### config.mk
export PLATFORM = asap7
export DESIGN_NAME = synth_chan_regs
export DESIGN_NICKNAME = d
export VERILOG_FILES = /design/src/rtl/synth_pkg.sv /design/src/rtl/lrclk_tick.sv /design/src/rtl/synth_chan_regs.sv
export SDC_FILE = /design/constraint.sdc
export NUM_CORES = 1
export LEC_CHECK = 0
export ABC_AREA = 1
export BUFFER_PORTS_ARGS = -buffer_cell BUFx2_ASAP7_75t_R
export CORE_MARGIN = 1
export CORE_UTILIZATION = 40
export CORNER = BC
export CTS_BUF_LIST = BUFx8_ASAP7_75t_R
export CTS_CLUSTER_DIAMETER = 8
export DETAILED_ROUTE_END_ITERATION = 7
export HOLD_SLACK_MARGIN = 3.0
export SLEW_MARGIN = 20
export SYNTH_ARGS = -nofsm -noshare
export SYNTH_HDL_FRONTEND = slang
export SYNTH_SLANG_ARGS = --single-unit
### constraint.sdc
# times in ps, capacitances in fF
create_clock -name clk -period 410 [get_ports clk]
set_input_delay 20.5 -clock clk [delete_from_list [all_inputs] [get_ports clk]]
set_output_delay 20.5 -clock clk [all_outputs]
set_load 3 [all_outputs]
### src/rtl/synth_pkg.sv
// synth_pkg: shared definitions for the oscillator control bank.
//   - register word offsets (addr[11:2]) and the per-channel stride
//   - default phase-increment and gain widths
//   - register-select enum used by the bus decoder
//   - byte-strobe merge helper for 32-bit bus writes
//   - SYNTH_PHASE_INC(f_hz, fs_hz, w): phase increment for an output
//     frequency f_hz at sample rate fs_hz with a w-bit phase accumulator
`ifndef SYNTH_PKG_SV
`define SYNTH_PKG_SV
`define SYNTH_PHASE_INC(f_hz, fs_hz, w) ((64'(f_hz) << (w)) / 64'(fs_hz))
`endif

package synth_pkg;

  localparam int PHASE_SIZE_DEF = 32;
  localparam int GAIN_W_DEF     = 8;

  // Channel c owns word offsets 16*c .. 16*c+15; only +0 and +1 are mapped.
  localparam int         CH_STRIDE   = 16;
  localparam logic [3:0] SUB_FREQ    = 4'd0;
  localparam logic [3:0] SUB_GAIN    = 4'd1;
  localparam logic [9:0] OFF_COMMIT  = 10'h3C0;
  localparam logic [9:0] OFF_STATUS  = 10'h3C1;
  localparam logic [9:0] OFF_SAMPLES = 10'h3C2;

  typedef enum logic [2:0] {
    REG_NONE,
    REG_FREQ,
    REG_GAIN,
    REG_COMMIT,
    REG_STATUS,
    REG_SAMPLES
  } reg_sel_e;

  function automatic logic [31:0] byte_merge(input logic [31:0] old_w,
                                             input logic [31:0] new_w,
                                             input logic [3:0]  strb);
    logic [31:0] r;
    r = old_w;
    for (int b = 0; b < 4; b++) begin
      if (strb[b]) r[8*b +: 8] = new_w[8*b +: 8];
    end
    return r;
  endfunction

endpackage

### src/rtl/lrclk_tick.sv
// lrclk_tick: brings the codec DACLRC into the clk domain and emits a
// one-cycle sample_tick per rising edge of lrclk.
// Ports:
//   clk         in   system clock
//   reset       in   synchronous, active-high
//   lrclk       in   asynchronous DACLRC
//   sample_tick out  one-cycle pulse, 3 clk edges after lrclk rises
module lrclk_tick (
  input  logic clk,
  input  logic reset,
  input  logic lrclk,
  output logic sample_tick
);

  logic sync1_q, sync2_q, prev_q, tick_q;
  logic sync1_d, sync2_d, prev_d, tick_d;

  always_comb begin
    sync1_d = lrclk;
    sync2_d = sync1_q;
    prev_d  = sync2_q;
    tick_d  = sync2_q & ~prev_q;
  end

  always_ff @(posedge clk) begin
    if (reset) begin
      sync1_q <= 1'b0;
      sync2_q <= 1'b0;
      prev_q  <= 1'b0;
      tick_q  <= 1'b0;
    end else begin
      sync1_q <= sync1_d;
      sync2_q <= sync2_d;
      prev_q  <= prev_d;
      tick_q  <= tick_d;
    end
  end

  assign sample_tick = tick_q;

endmodule

### src/rtl/synth_chan_regs.sv
// synth_chan_regs: NUM_CH-channel oscillator control bank on the PicoSoC
// iomem bus. Software writes shadow registers, then writes COMMIT; the whole
// shadow set is copied into the active registers on the next sample_tick.
// Ports:
//   clk, reset            system clock, synchronous active-high reset
//   iomem_valid/ready     bus request / one-cycle acknowledge
//   iomem_wstrb           byte strobes, 0 = read
//   iomem_addr/wdata      byte address / write data
//   iomem_rdata           read data, valid while iomem_ready=1
//   lrclk                 asynchronous DACLRC
//   freq_o, gain_o, en_o  active channel registers, channel 0 in the LSBs
//   sample_tick           one-cycle pulse per audio sample
//   irq                   only with SYNTH_CHAN_REGS_IRQ_EN defined: one-cycle
//                         pulse on the cycle after an apply (routed to irq_5)
module synth_chan_regs
  import synth_pkg::*;
#(
  parameter int         NUM_CH     = 4,
  parameter int         PHASE_SIZE = PHASE_SIZE_DEF,
  parameter int         GAIN_W     = GAIN_W_DEF,
  parameter logic [7:0] BASE_PAGE  = 8'h04
) (
  input  logic                         clk,
  input  logic                         reset,
  input  logic                         iomem_valid,
  output logic                         iomem_ready,
  input  logic [3:0]                   iomem_wstrb,
  input  logic [31:0]                  iomem_addr,
  input  logic [31:0]                  iomem_wdata,
  output logic [31:0]                  iomem_rdata,
  input  logic                         lrclk,
  output logic [NUM_CH*PHASE_SIZE-1:0] freq_o,
  output logic [NUM_CH*GAIN_W-1:0]     gain_o,
  output logic [NUM_CH-1:0]            en_o,
  output logic                         sample_tick
`ifdef SYNTH_CHAN_REGS_IRQ_EN
  ,
  output logic                         irq
`endif
);

  logic [NUM_CH*PHASE_SIZE-1:0] freq_sh_q, freq_sh_d, freq_act_q, freq_act_d;
  logic [NUM_CH*GAIN_W-1:0]     gain_sh_q, gain_sh_d, gain_act_q, gain_act_d;
  logic [NUM_CH-1:0]            en_sh_q, en_sh_d, en_act_q, en_act_d;
  logic                         pending_q, pending_d;
  logic [31:0]                  smp_cnt_q, smp_cnt_d;
  logic                         ready_q, ready_d;
  logic [31:0]                  rdata_q, rdata_d;

  logic [9:0]  woff;
  logic [5:0]  ch;
  logic [3:0]  sub;
  logic        sel, wr, commit_wr, apply;
  reg_sel_e    rsel;
  logic [31:0] rd_word;
  logic [31:0] fword [NUM_CH];
  logic [31:0] gword [NUM_CH];
  logic        unused_addr;

  lrclk_tick u_tick (
    .clk         (clk),
    .reset       (reset),
    .lrclk       (lrclk),
    .sample_tick (sample_tick)
  );

  assign unused_addr = ^{iomem_addr[23:12], iomem_addr[1:0]};

  assign woff = iomem_addr[11:2];
  assign ch   = 6'(woff / 10'(CH_STRIDE));
  assign sub  = 4'(woff % 10'(CH_STRIDE));
  // !ready_q keeps a held request from being serviced twice back to back.
  assign sel  = iomem_valid && !ready_q && (iomem_addr[31:24] == BASE_PAGE);
  assign wr   = sel && (iomem_wstrb != 4'h0);

  always_comb begin
    rsel = REG_NONE;
    if (woff == OFF_COMMIT)                        rsel = REG_COMMIT;
    else if (woff == OFF_STATUS)                   rsel = REG_STATUS;
    else if (woff == OFF_SAMPLES)                  rsel = REG_SAMPLES;
    else if (int'(ch) < NUM_CH && sub == SUB_FREQ) rsel = REG_FREQ;
    else if (int'(ch) < NUM_CH && sub == SUB_GAIN) rsel = REG_GAIN;
  end

  assign commit_wr = wr && (rsel == REG_COMMIT);
  // A commit landing on the tick cycle defers the apply to the next tick.
  assign apply = sample_tick && pending_q && !commit_wr;

  for (genvar c = 0; c < NUM_CH; c++) begin : g_ch
    logic [31:0] f_new, g_new;
    logic        hit_f, hit_g;
    logic        unused_g;

    assign fword[c] = 32'(freq_sh_q[c*PHASE_SIZE +: PHASE_SIZE]);
    assign gword[c] = {en_sh_q[c], 31'(gain_sh_q[c*GAIN_W +: GAIN_W])};
    assign f_new    = byte_merge(fword[c], iomem_wdata, iomem_wstrb);
    assign g_new    = byte_merge(gword[c], iomem_wdata, iomem_wstrb);
    assign unused_g = ^g_new[30:GAIN_W];
    assign hit_f    = wr && (rsel == REG_FREQ) && (int'(ch) == c);
    assign hit_g    = wr && (rsel == REG_GAIN) && (int'(ch) == c);

    assign freq_sh_d[c*PHASE_SIZE +: PHASE_SIZE] =
      hit_f ? f_new[PHASE_SIZE-1:0] : freq_sh_q[c*PHASE_SIZE +: PHASE_SIZE];
    assign gain_sh_d[c*GAIN_W +: GAIN_W] =
      hit_g ? g_new[GAIN_W-1:0] : gain_sh_q[c*GAIN_W +: GAIN_W];
    assign en_sh_d[c] = hit_g ? g_new[31] : en_sh_q[c];
  end

  always_comb begin
    rd_word = '0;
    case (rsel)
      REG_FREQ: begin
        for (int c = 0; c < NUM_CH; c++) if (int'(ch) == c) rd_word = fword[c];
      end
      REG_GAIN: begin
        for (int c = 0; c < NUM_CH; c++) if (int'(ch) == c) rd_word = gword[c];
      end
      REG_STATUS:  rd_word = {pending_q, 10'd0, 5'(NUM_CH), 16'd0};
      REG_SAMPLES: rd_word = smp_cnt_q;
      default:     rd_word = '0;
    endcase
  end

  always_comb begin
    // Active registers always load the pre-write shadow set.
    freq_act_d = apply ? freq_sh_q : freq_act_q;
    gain_act_d = apply ? gain_sh_q : gain_act_q;
    en_act_d   = apply ? en_sh_q   : en_act_q;
    pending_d  = commit_wr ? 1'b1 : (apply ? 1'b0 : pending_q);
    smp_cnt_d  = sample_tick ? smp_cnt_q + 32'd1 : smp_cnt_q;
    ready_d    = sel;
    rdata_d    = sel ? rd_word : rdata_q;
  end

  always_ff @(posedge clk) begin
    if (reset) begin
      freq_sh_q  <= '0;
      gain_sh_q  <= '0;
      en_sh_q    <= '0;
      freq_act_q <= '0;
      gain_act_q <= '0;
      en_act_q   <= '0;
      pending_q  <= 1'b0;
      smp_cnt_q  <= '0;
      ready_q    <= 1'b0;
      rdata_q    <= '0;
    end else begin
      freq_sh_q  <= freq_sh_d;
      gain_sh_q  <= gain_sh_d;
      en_sh_q    <= en_sh_d;
      freq_act_q <= freq_act_d;
      gain_act_q <= gain_act_d;
      en_act_q   <= en_act_d;
      pending_q  <= pending_d;
      smp_cnt_q  <= smp_cnt_d;
      ready_q    <= ready_d;
      rdata_q    <= rdata_d;
    end
  end

`ifdef SYNTH_CHAN_REGS_IRQ_EN
  logic irq_q, irq_d;

  always_comb irq_d = apply;

  always_ff @(posedge clk) begin
    if (reset) irq_q <= 1'b0;
    else       irq_q <= irq_d;
  end

  assign irq = irq_q;
`endif

  assign iomem_ready = ready_q;
  assign iomem_rdata = rdata_q;
  assign freq_o      = freq_act_q;
  assign gain_o      = gain_act_q;
  assign en_o        = en_act_q;

endmodule

==> results of run 1 <==
worst max-delay path by stage:
stage / cells after the start / start / slack, ps / to
after floorplan: 8 / iomem_ready$_SDFF_PP0_ / 172 / freq_sh_q[127]$_SDFFE_PP0P_
final: 8 / iomem_ready$_SDFF_PP0_ / 101 / freq_sh_q[122]$_SDFFE_PP0P_
after global routing: 8 / iomem_ready$_SDFF_PP0_ / 88 / freq_sh_q[123]$_SDFFE_PP0P_
after global placement: 12 / iomem_addr[11] / 102 / freq_o[74]$_SDFFE_PP0P_
after detailed placement: 12 / iomem_addr[11] / 99 / freq_o[73]$_SDFFE_PP0P_
after CTS: 8 / iomem_ready$_SDFF_PP0_ / 102 / freq_sh_q[122]$_SDFFE_PP0P_
stage by stage:
stage          area (µm²)  power [µW]  utilization, %
2_1_floorplan         316        1640               -
3_3_place_gp          334        1650            42.7
3_5_place_dp          334        1660            42.7
4_1_cts               354        2880            45.4
5_1_grt               355        2930            45.5
6_report              355        2870            45.5
power groups by stage:
stage	registers (µW)	logic, µW	clock network, µW
final	1470	166	1230
after global routing	1470	171	1290
after global placement	1510	141	0
after CTS	1470	163	1240
after detailed placement	1510	142	0
after floorplan	1510	125	0
cell type report:
cell class	instances	area share (%)
Clock inverter	23	0.325
Clock buffer	61	3.01
Inverter	424	5.25
Timing Repair Buffer	434	9.68
Sequential cell	398	32.7
Tap cell	258	2.12
Multi-Input combinational cell	1466	46.9
what timing repair did:
action | in CTS | in global routing
endpoints found under the hold margin | 176 | 25
resized for setup | 0 | 0
hold buffers | 119 | 2
synth_stat cells (22+ instances only):
library cell,count
NAND2x1_ASAP7_75t_R,55
NOR2x1_ASAP7_75t_R,387
AND2x2_ASAP7_75t_R,43
INVx1_ASAP7_75t_R,421
AO21x1_ASAP7_75t_R,50
BUFx3_ASAP7_75t_R,26
BUFx2_ASAP7_75t_R,155
OA21x2_ASAP7_75t_R,33
AOI21x1_ASAP7_75t_R,217
AOI22x1_ASAP7_75t_R,38
AND3x1_ASAP7_75t_R,22
NAND3x1_ASAP7_75t_R,191
DFFHQNx1_ASAP7_75t_R,398
OAI21x1_ASAP7_75t_R,401
worst max-delay path, delay by kind of cell (launching register included):
family | cells | cell delay, ps
and+or+nand+nor | 4 | 132
DFF | 1 | 43
AOI/OAI and AO/OA | 2 | 30
buffers and inverters | 2 | 69
cell families (layout without fill, tap and decap cells):
logic type             count (synthesis)  count (layout)  synth area share (%)
flip-flops                           398             398                  36.7
buffers and inverters                626             942                  11.0
AO/OA/AOI/OAI                        743             743                  27.2
AND/OR/NAND/NOR                      723             723                  25.1
metal layers:
| metal | part of all wire [%] | up-vias | track usage, % |
|---|---|---|---|
| M7 | 0 | - | 0 |
| M1 | - | 8451 | - |
| M2 | 40 | 12318 | 25.0 |
| M3 | 48 | 1166 | 21.0 |
| M4 | 8.6 | 245 | 2.68 |
| M5 | 3.7 | 0 | 2.59 |
| M6 | 0 | 0 | 0 |
registers in the layout, summed over array words and instances, names as in the netlist, 4 cells and up:
register / cells
freq_o: 128
gain_o: 32
iomem_rdata: 32
en_sh_q: 4
en_o: 4
gain_sh_q: 32
freq_sh_q: 128
smp_cnt_q: 32
==> results.cfg, run 1 <==
[synth]
synth.top_cell.area_share_pct = 36.7
seq_area_frac_synth_pct = 36.7
combined_area_of_all_synthesized_cells_um2 = 316
synth-seq-cells = 398
number_of_instances_in_the_synthesized_netlist = 2490
syn-num-nets = 2562
synth.avg_cell_area_um2 = 0.127
asr_flop_ratio_synth_pct = 0
yosysUniqueCellTypes = 30
synth_top_area_cells = DFFHQNx1_ASAP7_75t_R, OAI21x1_ASAP7_75t_R, NOR2x1_ASAP7_75t_R, NAND3x1_ASAP7_75t_R, AOI21x1_ASAP7_75t_R
yosysTopAreaCell = DFFHQNx1_ASAP7_75t_R
synth_ff_type = DFFHQNx1_ASAP7_75t_R
synth_warnings = 1

[pwr]
power.combinational.fraction_pct = 5.8
p_clk_share_pct = 43.0
internal_power_uw = 2190
powerDensity_mw_per_mm2 = 8080
power.static_leakage_uw = 0.223
worst_vdd_rail_ir_drop_uv = 3240
netSwitchingFraction_pct = 23.5
power_frac_seq_pct = 51.2
p_switching_uw = 674

[worst_setup_path]
timing.critical_path.from_type = flop
worst-path-max-fanout = 32
setup.worst_path.end_class = flop
register_to_register_setup_slack_ps = 101
critPathSlowestCell = NAND3x2_ASAP7_75t_R
critical_path_required_ps = 460
data_arrival_critical_path_ps = 359
critical_path.max_stage_delay_ps = 77
critical_path.most_common_cell = NAND3x2_ASAP7_75t_R
worst_r2r_endpoint = freq_sh_q[122]$_SDFFE_PP0P_
worst-setup-path-type = reg -> reg
regToRegStartpoint = iomem_ready$_SDFF_PP0_
worstRegToRegCells = 8
worstPathCellList = NAND2x1 > NOR3x1 > NAND3x2 > BUFx3 > INVx3 > NAND3x2 > OAI21x1 > AOI21x1

[hold_path]
timing.hold.worst_path_depth = 5
min_from = iomem_wdata[22]
worstHoldEndpoint = freq_sh_q[86]$_SDFFE_PP0P_
hp-class = in -> reg

[timing]
setup-tns-final_ps = 0
report.final.hold_viol_count = 0
fmaxAchievable_ghz = 3.24
hold_ws_ps = 8.87
clock_skew_ps = 4.87
relSlewSlack_pct = -12.6
tightestPinTransition_ps = 360
maxSlewViolCount = 28
setup_repair_after_global_routing_missed_its_margin = false
layout_setup_ws_ps = 101
setup_viol = 0
timing.final.crit_period_ps = 309
finalCritPeriodShare_pct = 75.3

[routing]
drt.antenna.violating_nets = 0
dr.first_iter.drc_count = 366
m3RoutedLength_um = 3810
postRouteWirelength_um = 7970
drt-m2-wl_um = 3180
post_drt_wl_per_cell_um = 2.60
avgViaCountPerCell = 7.24
wl_m4_um = 685
route.vias.total = 22180
drt_drc_violations_left = 0
firstDrtPassIters = 5

[clock_tree]
tritoncts = built
cts_setup_buffers = 0
worst_setup_hold_path_clk_slew_ps = 11
clockRootBuffer = BUFx8_ASAP7_75t_R
cts.path.max_buffers = 3
clock_sink_count = 398
clock_tree.htree_level_count = 2
clock_latency_ps = 67
tritoncts.num_buffers = 49

[die]
floorplan.rows = 103
chipHeight_um = 30.1
dieWidth_um = 30.1
core_region_area_um2 = 781
area_of_the_die_um2 = 907
start_util_pct = 40.5
io_pins = 270

[run_status]
failed_checks = slew limit
status = finished, violations left

[grt]
vias_in_the_first_global_route = 20323
grt_pass1_wl_um = 11800
grt_start_max_net_pins = 97
grt.overflow.total = 0
global_route.usage.total_pct = 10.5

[cells_and_area]
final_net_count = 2845
flow.area_growth_from_synthesis_pct = 12.2
final_cell_mix = INVx1_ASAP7_75t_R, OAI21x1_ASAP7_75t_R, DFFHQNx1_ASAP7_75t_R
layoutNonFillerInstCount = 3064
most_common_cell_after_layout_fill_and_taps_aside = INVx1_ASAP7_75t_R
fillCellCount = 4004
seq_area_um2 = 116
number_of_antenna_diodes = 0
layout-drive-gt1-share_pct = 21.4
area_of_the_multi_input_gates_um2 = 167

[run]
number_of_max_cap_violations = 0

[place]
preCtsSetupSlack_ps = 99.2
finalWeightedCongestion = 0.580
portBuffers = 255
dp_hpwl_um = 5630
dp.cells = 2857
Note: power is estimated with default switching activity, not from simulation.
==> inputs of run 2 (changes only) <==
==> constraint.sdc (replaced) <==
# times in ps, capacitances in fF
create_clock -name clk -period 290 [get_ports clk]
set_input_delay 14.5 -clock clk [delete_from_list [all_inputs] [get_ports clk]]
set_output_delay 14.5 -clock clk [all_outputs]
set_load 3 [all_outputs]
==> results.cfg, run 2 (synthesized netlist as in run 1, its figures left out) <==
[run_status]
status = finished, violations left
failed_checks = slew limit

[timing]
fmaxAchievable_ghz = 3.84
setup-tns-final_ps = 0
tightestPinTransition_ps = 349
relSlewSlack_pct = -9.13
timing.final.crit_period_ps = 260
report.final.hold_viol_count = 0
finalCritPeriodShare_pct = 89.8
setup_viol = 0
maxSlewViolCount = 26
hold_ws_ps = 8.70
clock_skew_ps = 4.86
setup_repair_after_global_routing_missed_its_margin = false

[die]
dieWidth_um = 30.1
start_util_pct = 40.5
io_pins = 270
floorplan.rows = 103
area_of_the_die_um2 = 907
core_region_area_um2 = 781
chipHeight_um = 30.1

[worst_setup_path]
data_arrival_critical_path_ps = 311
critical_path.top_delay_family = buffers and inverters
timing.critical_path.buf_inv = 3
worst-path-max-fanout = 19
worst-setup-path-type = reg -> reg
worstPathCellList = NAND2x1 > NOR3x1 > NAND3x2 > BUFx6f > INVx3 > NAND3x2 > BUFx3 > OAI21x1 > AOI21x1
setup.worst_path.end_class = flop
timing.critical_path.from_type = flop
critical_path.most_common_cell = NAND3x2_ASAP7_75t_R
critical_path.max_stage_delay_ps = 44
critPathSlowestCell = DFFHQNx1_ASAP7_75t_R
critical_path_required_ps = 340

[clock_tree]
tritoncts = built
clock_tree.htree_level_count = 2
clock_sink_count = 398
cts.path.max_buffers = 3
worst_setup_hold_path_clk_slew_ps = 14
clock_latency_ps = 68
tritoncts.num_buffers = 49
clockRootBuffer = BUFx8_ASAP7_75t_R

[routing]
firstDrtPassIters = 4
route.vias.total = 22277
drt.antenna.violating_nets = 0
postRouteWirelength_um = 8010
avgViaCountPerCell = 7.17
drt_drc_violations_left = 0
dr.first_iter.drc_count = 335
post_drt_wl_per_cell_um = 2.58

[cells_and_area]
fillCellCount = 4001
final_net_count = 2884
number_of_antenna_diodes = 0
layoutNonFillerInstCount = 3109
most_common_cell_after_layout_fill_and_taps_aside = INVx1_ASAP7_75t_R
flow.area_growth_from_synthesis_pct = 13.7
layout-drive-gt1-share_pct = 22.7
final_cell_mix = INVx1_ASAP7_75t_R, OAI21x1_ASAP7_75t_R, DFFHQNx1_ASAP7_75t_R

[pwr]
power_frac_seq_pct = 50.5
p_clk_share_pct = 43.8
power.static_leakage_uw = 0.229
p_switching_uw = 975
netSwitchingFraction_pct = 23.7
power.combinational.fraction_pct = 5.8
worst_vdd_rail_ir_drop_uv = 4840
powerDensity_mw_per_mm2 = 11400
internal_power_uw = 3140

[place]
finalWeightedCongestion = 0.569
portBuffers = 255
dp_hpwl_um = 5770
dp.cells = 2882

[grt]
grt_start_max_net_pins = 65
grt_pass1_wl_um = 11900
global_route.usage.total_pct = 10.5
grt.overflow.total = 0
vias_in_the_first_global_route = 20286

[hold_path]
hp-class = in -> reg

[run]
number_of_max_cap_violations = 0
[run 2: cell count changes in the layout (fill, tap and decap cells not counted), sizes merged]
cell,delta
BUF,+41
CKINVDC,+1
INV,+3
[run 2: area by class of cell]
| cell class | count | area, µm² | area share [%] |
|---|---|---|---|
| Tap cell | 258 | 7.52 | 2.09 |
| Timing Repair Buffer | 473 | 38.3 | 10.6 |
| Clock buffer | 63 | 11.0 | 3.06 |
| Clock inverter | 27 | 1.65 | 0.458 |
| Multi-Input combinational cell | 1466 | 167 | 46.3 |
| Inverter | 424 | 18.6 | 5.18 |
| Sequential cell | 398 | 116 | 32.3 |
[run 2: timing repair]
item                      CTS  global route
resized for setup           0             0
setup buffers               0             0
hold endpoints to repair  187             0
hold buffers              137             0
[run 2: layer usage]
| metal | track usage [%] | vias to the layer above | routed length (µm) |
|---|---|---|---|
| M1 | - | 8535 | - |
| M5 | 2.35 | 0 | 284 |
| M7 | 0 | - | 0 |
| M4 | 2.22 | 252 | 602 |
| M6 | 0 | 0 | 0 |
| M2 | 25.3 | 12404 | 3270 |
| M3 | 21.3 | 1086 | 3860 |
[run 2: tightest hold or removal path, stage by stage]
cell,delay (ps)
BUFx2_ASAP7_75t_R,14
NAND3x1_ASAP7_75t_R,21
AO21x1_ASAP7_75t_R,15
OA21x2_ASAP7_75t_R,15
AOI21x1_ASAP7_75t_R,6
[run 2: path summary, 6_finish.rpt]
kind	startpoint	end	slack, ps	cells past startpoint
setup reg to reg	iomem_ready$_SDFF_PP0_	freq_sh_q[9]$_SDFFE_PP0P_	30	9
hold reg to reg	u_tick.sync1_q$_SDFF_PP0_	u_tick.prev_d$_SDFF_PP0_	33	1
hold / removal	iomem_addr[3]	iomem_rdata[18]$_SDFFE_PP0P_	9	5
setup / recovery	iomem_ready$_SDFF_PP0_	freq_sh_q[9]$_SDFFE_PP0P_	30	9
[run 2: through the flow]
stage	cell area [µm²]	power (µW)	utilization (%)	setup slack, ps
finish	360	4110	46.1	29.5
CTS	360	4130	46.1	32.5
detailed placement	337	2340	43.2	14.4
global placement	337	2340	43.2	17.7
floorplan	316	2320	-	52.4
global route	360	4210	46.1	20.3
[run 2: power groups by stage]
stage	clock, µW	combinational (µW)	sequential [µW]
after global placement	0	201	2140
final	1800	237	2080
after global routing	1890	245	2070
after CTS	1810	237	2080
after floorplan	0	177	2140
after detailed placement	0	201	2140
==> inputs of run 3 (changes only) <==
--- a/config.mk
+++ b/config.mk
@@ -14,6 +14,8 @@
 export CTS_CLUSTER_DIAMETER = 8
 export DETAILED_ROUTE_END_ITERATION = 7
 export HOLD_SLACK_MARGIN = 3.0
+export MAX_ROUTING_LAYER = M5
+export REMOVE_ABC_BUFFERS = 1
 export SLEW_MARGIN = 20
 export SYNTH_ARGS = -nofsm -noshare
 export SYNTH_HDL_FRONTEND = slang
==> results.cfg, run 3 (synthesized netlist as in run 1, its figures left out) <==
[worst_setup_path]
critical_path.endpoint = freq_sh_q[92]$_SDFFE_PP0P_
setup.worst_path.end_class = flop
timing.critical_path.from_type = flop
worst-path-max-fanout = 12
critical_path.most_common_cell = BUFx3_ASAP7_75t_R
critPathSlowestCell = DFFHQNx1_ASAP7_75t_R
critical_path.max_stage_delay_ps = 43
cp.depth = 10
regToRegStartpoint = iomem_ready$_SDFF_PP0_
critical_path.top_delay_family = simple AND/OR/NAND/NOR gates
cp-startpoint = iomem_ready$_SDFF_PP0_
worstRegToRegCells = 10
timing.critical_path.buf_inv = 4
worstPathCellList = NAND2x1 > NOR3x1 > NAND3x2 > BUFx3 > BUFx3 > NOR3x2 > BUFx6f > NAND3x1 > BUFx2 > AOI21x1
data_arrival_critical_path_ps = 332
critical_path_required_ps = 352
worst-setup-path-type = reg -> reg
worst_r2r_endpoint = freq_sh_q[92]$_SDFFE_PP0P_
register_to_register_setup_slack_ps = 20

[cells_and_area]
number_of_antenna_diodes = 0
layout-drive-gt1-share_pct = 22.5
most_common_cell_after_layout_fill_and_taps_aside = INVx1_ASAP7_75t_R
area_of_the_multi_input_gates_um2 = 167
final_cell_mix = INVx1_ASAP7_75t_R, OAI21x1_ASAP7_75t_R, DFFHQNx1_ASAP7_75t_R
fillCellCount = 4062
final_design_area_no_fill_um2 = 358
final_net_count = 2886
seq_area_um2 = 116
flow.area_growth_from_synthesis_pct = 13.3

[clock_tree]
tritoncts = built
tritoncts.num_buffers = 50
clockRootBuffer = BUFx8_ASAP7_75t_R
clock_latency_ps = 68
clock_sink_count = 398
cts.path.max_buffers = 3
worst_setup_hold_path_clk_slew_ps = 11
clock_tree.htree_level_count = 2

[timing]
fmaxAchievable_ghz = 3.70
layout_setup_ws_ps = 19.9
finalCritPeriodShare_pct = 93.1
clock_skew_ps = 4.88
relSlewSlack_pct = 26.4
tightestPinTransition_ps = 236
setup_viol = 0
timing.final.crit_period_ps = 270
hold_ws_ps = 9.29
report.final.hold_viol_count = 0
setup_repair_after_global_routing_missed_its_margin = false
setup-tns-final_ps = 0
maxSlewViolCount = 0

[grt]
grt_use_m3_pct = 20.7
grt.m4_usage_pct = 2.12
grt_pass1_wl_um = 11500
grtUsagem2_pct = 23.7
grt.overflow.total = 0
grt_start_max_net_pins = 65
vias_in_the_first_global_route = 20363
global_route.peak_usage_layer = M2
global_route.usage.total_pct = 13.1

[place]
placed_cell_area_um2 = 337
dp_hpwl_um = 5360
preCtsSetupSlack_ps = 21.0
finalWeightedCongestion = 0.613
portBuffers = 255

[pwr]
worst_vdd_rail_ir_drop_uv = 4290
power.static_leakage_uw = 0.228
powerDensity_mw_per_mm2 = 11200
report.power.total_uw = 4000

[die]
start_util_pct = 40.5
floorplan.rows = 103
dieWidth_um = 30.1
core_region_area_um2 = 781
io_pins = 270
area_of_the_die_um2 = 907
chipHeight_um = 30.1

[run_status]
status = finished, final reports clean

[routing]
postRouteWirelength_um = 7640
dr.first_iter.drc_count = 347
drt_drc_violations_left = 0
avgViaCountPerCell = 7.04
route.vias.total = 21840
drt.antenna.violating_nets = 0
post_drt_wl_per_cell_um = 2.46
firstDrtPassIters = 4

[hold_path]
hp-class = in -> reg

[run]
number_of_max_cap_violations = 0
-- run 3: changes by cell type in the layout (fill, tap and decap cells not counted), sizes merged --
cell,change
CKINVDC,-1
BUF,-5
INV,+1
-- run 3: tightest hold or removal path, cell delays in order --
cell	delay, ps
BUFx2_ASAP7_75t_R	11
BUFx2_ASAP7_75t_R	12
BUFx2_ASAP7_75t_R	23
NAND3x1_ASAP7_75t_R	17
AOI21x1_ASAP7_75t_R	8
-- run 3: area by class of cell --
cell class | instances | share of cell area, %
flip-flops and latches | 398 | 32.4
repair buffers | 474 | 10.7
multi-input cells | 1466 | 46.5
well taps | 258 | 2.10
clock buffers | 57 | 2.78
clock inverters | 27 | 0.378
inverters | 424 | 5.20
-- run 3: power breakdown --
part	internal, µW	leakage [µW]	switching (µW)
clock	908	0.00931	781
sequential	2070	0.0657	1.24
combinational	61.4	0.153	174
total	3040	0.228	956
-- run 3: repair_timing --
item | 4_1_cts | 5_1_grt
hold endpoints to repair | 174 | 0
setup buffers | 0 | 5
hold buffers | 135 | 0
setup endpoints to repair | 0 | 45
resized for setup | 0 | 1
-- run 3: routing by layer --
metal | part of all wire, % | up-vias | wire [µm]
M7 | 0 | - | 0
M6 | 0 | 0 | 0
M5 | 3.7 | 0 | 279
M4 | 7.0 | 246 | 533
M3 | 49 | 1016 | 3740
M2 | 40 | 12044 | 3090
M1 | - | 8534 | -
-- run 3: worst min path at each step --
stage,cells past startpoint,slack [ps],endpoint,from
after floorplan,1,9,en_sh_q[0]$_SDFFE_PP0P_,reset
after global placement,2,29,u_tick.sync1_q$_SDFF_PP0_,lrclk
after CTS,5,3,en_sh_q[2]$_SDFFE_PP0P_,iomem_wdata[31]
final,5,9,freq_sh_q[127]$_SDFFE_PP0P_,iomem_wdata[31]
after global routing,5,6,freq_sh_q[95]$_SDFFE_PP0P_,iomem_wdata[31]
after detailed placement,2,29,u_tick.sync1_q$_SDFF_PP0_,lrclk
-- run 3: through the flow --
| step | std cells | util (%) |
|---|---|---|
| finish | 3104 | 45.9 |
| global route | 3104 | 45.9 |
| CTS | 3099 | 45.8 |
| detailed placement | 2880 | 43.1 |
| global placement | 2880 | 43.1 |
| floorplan | 2288 | - |
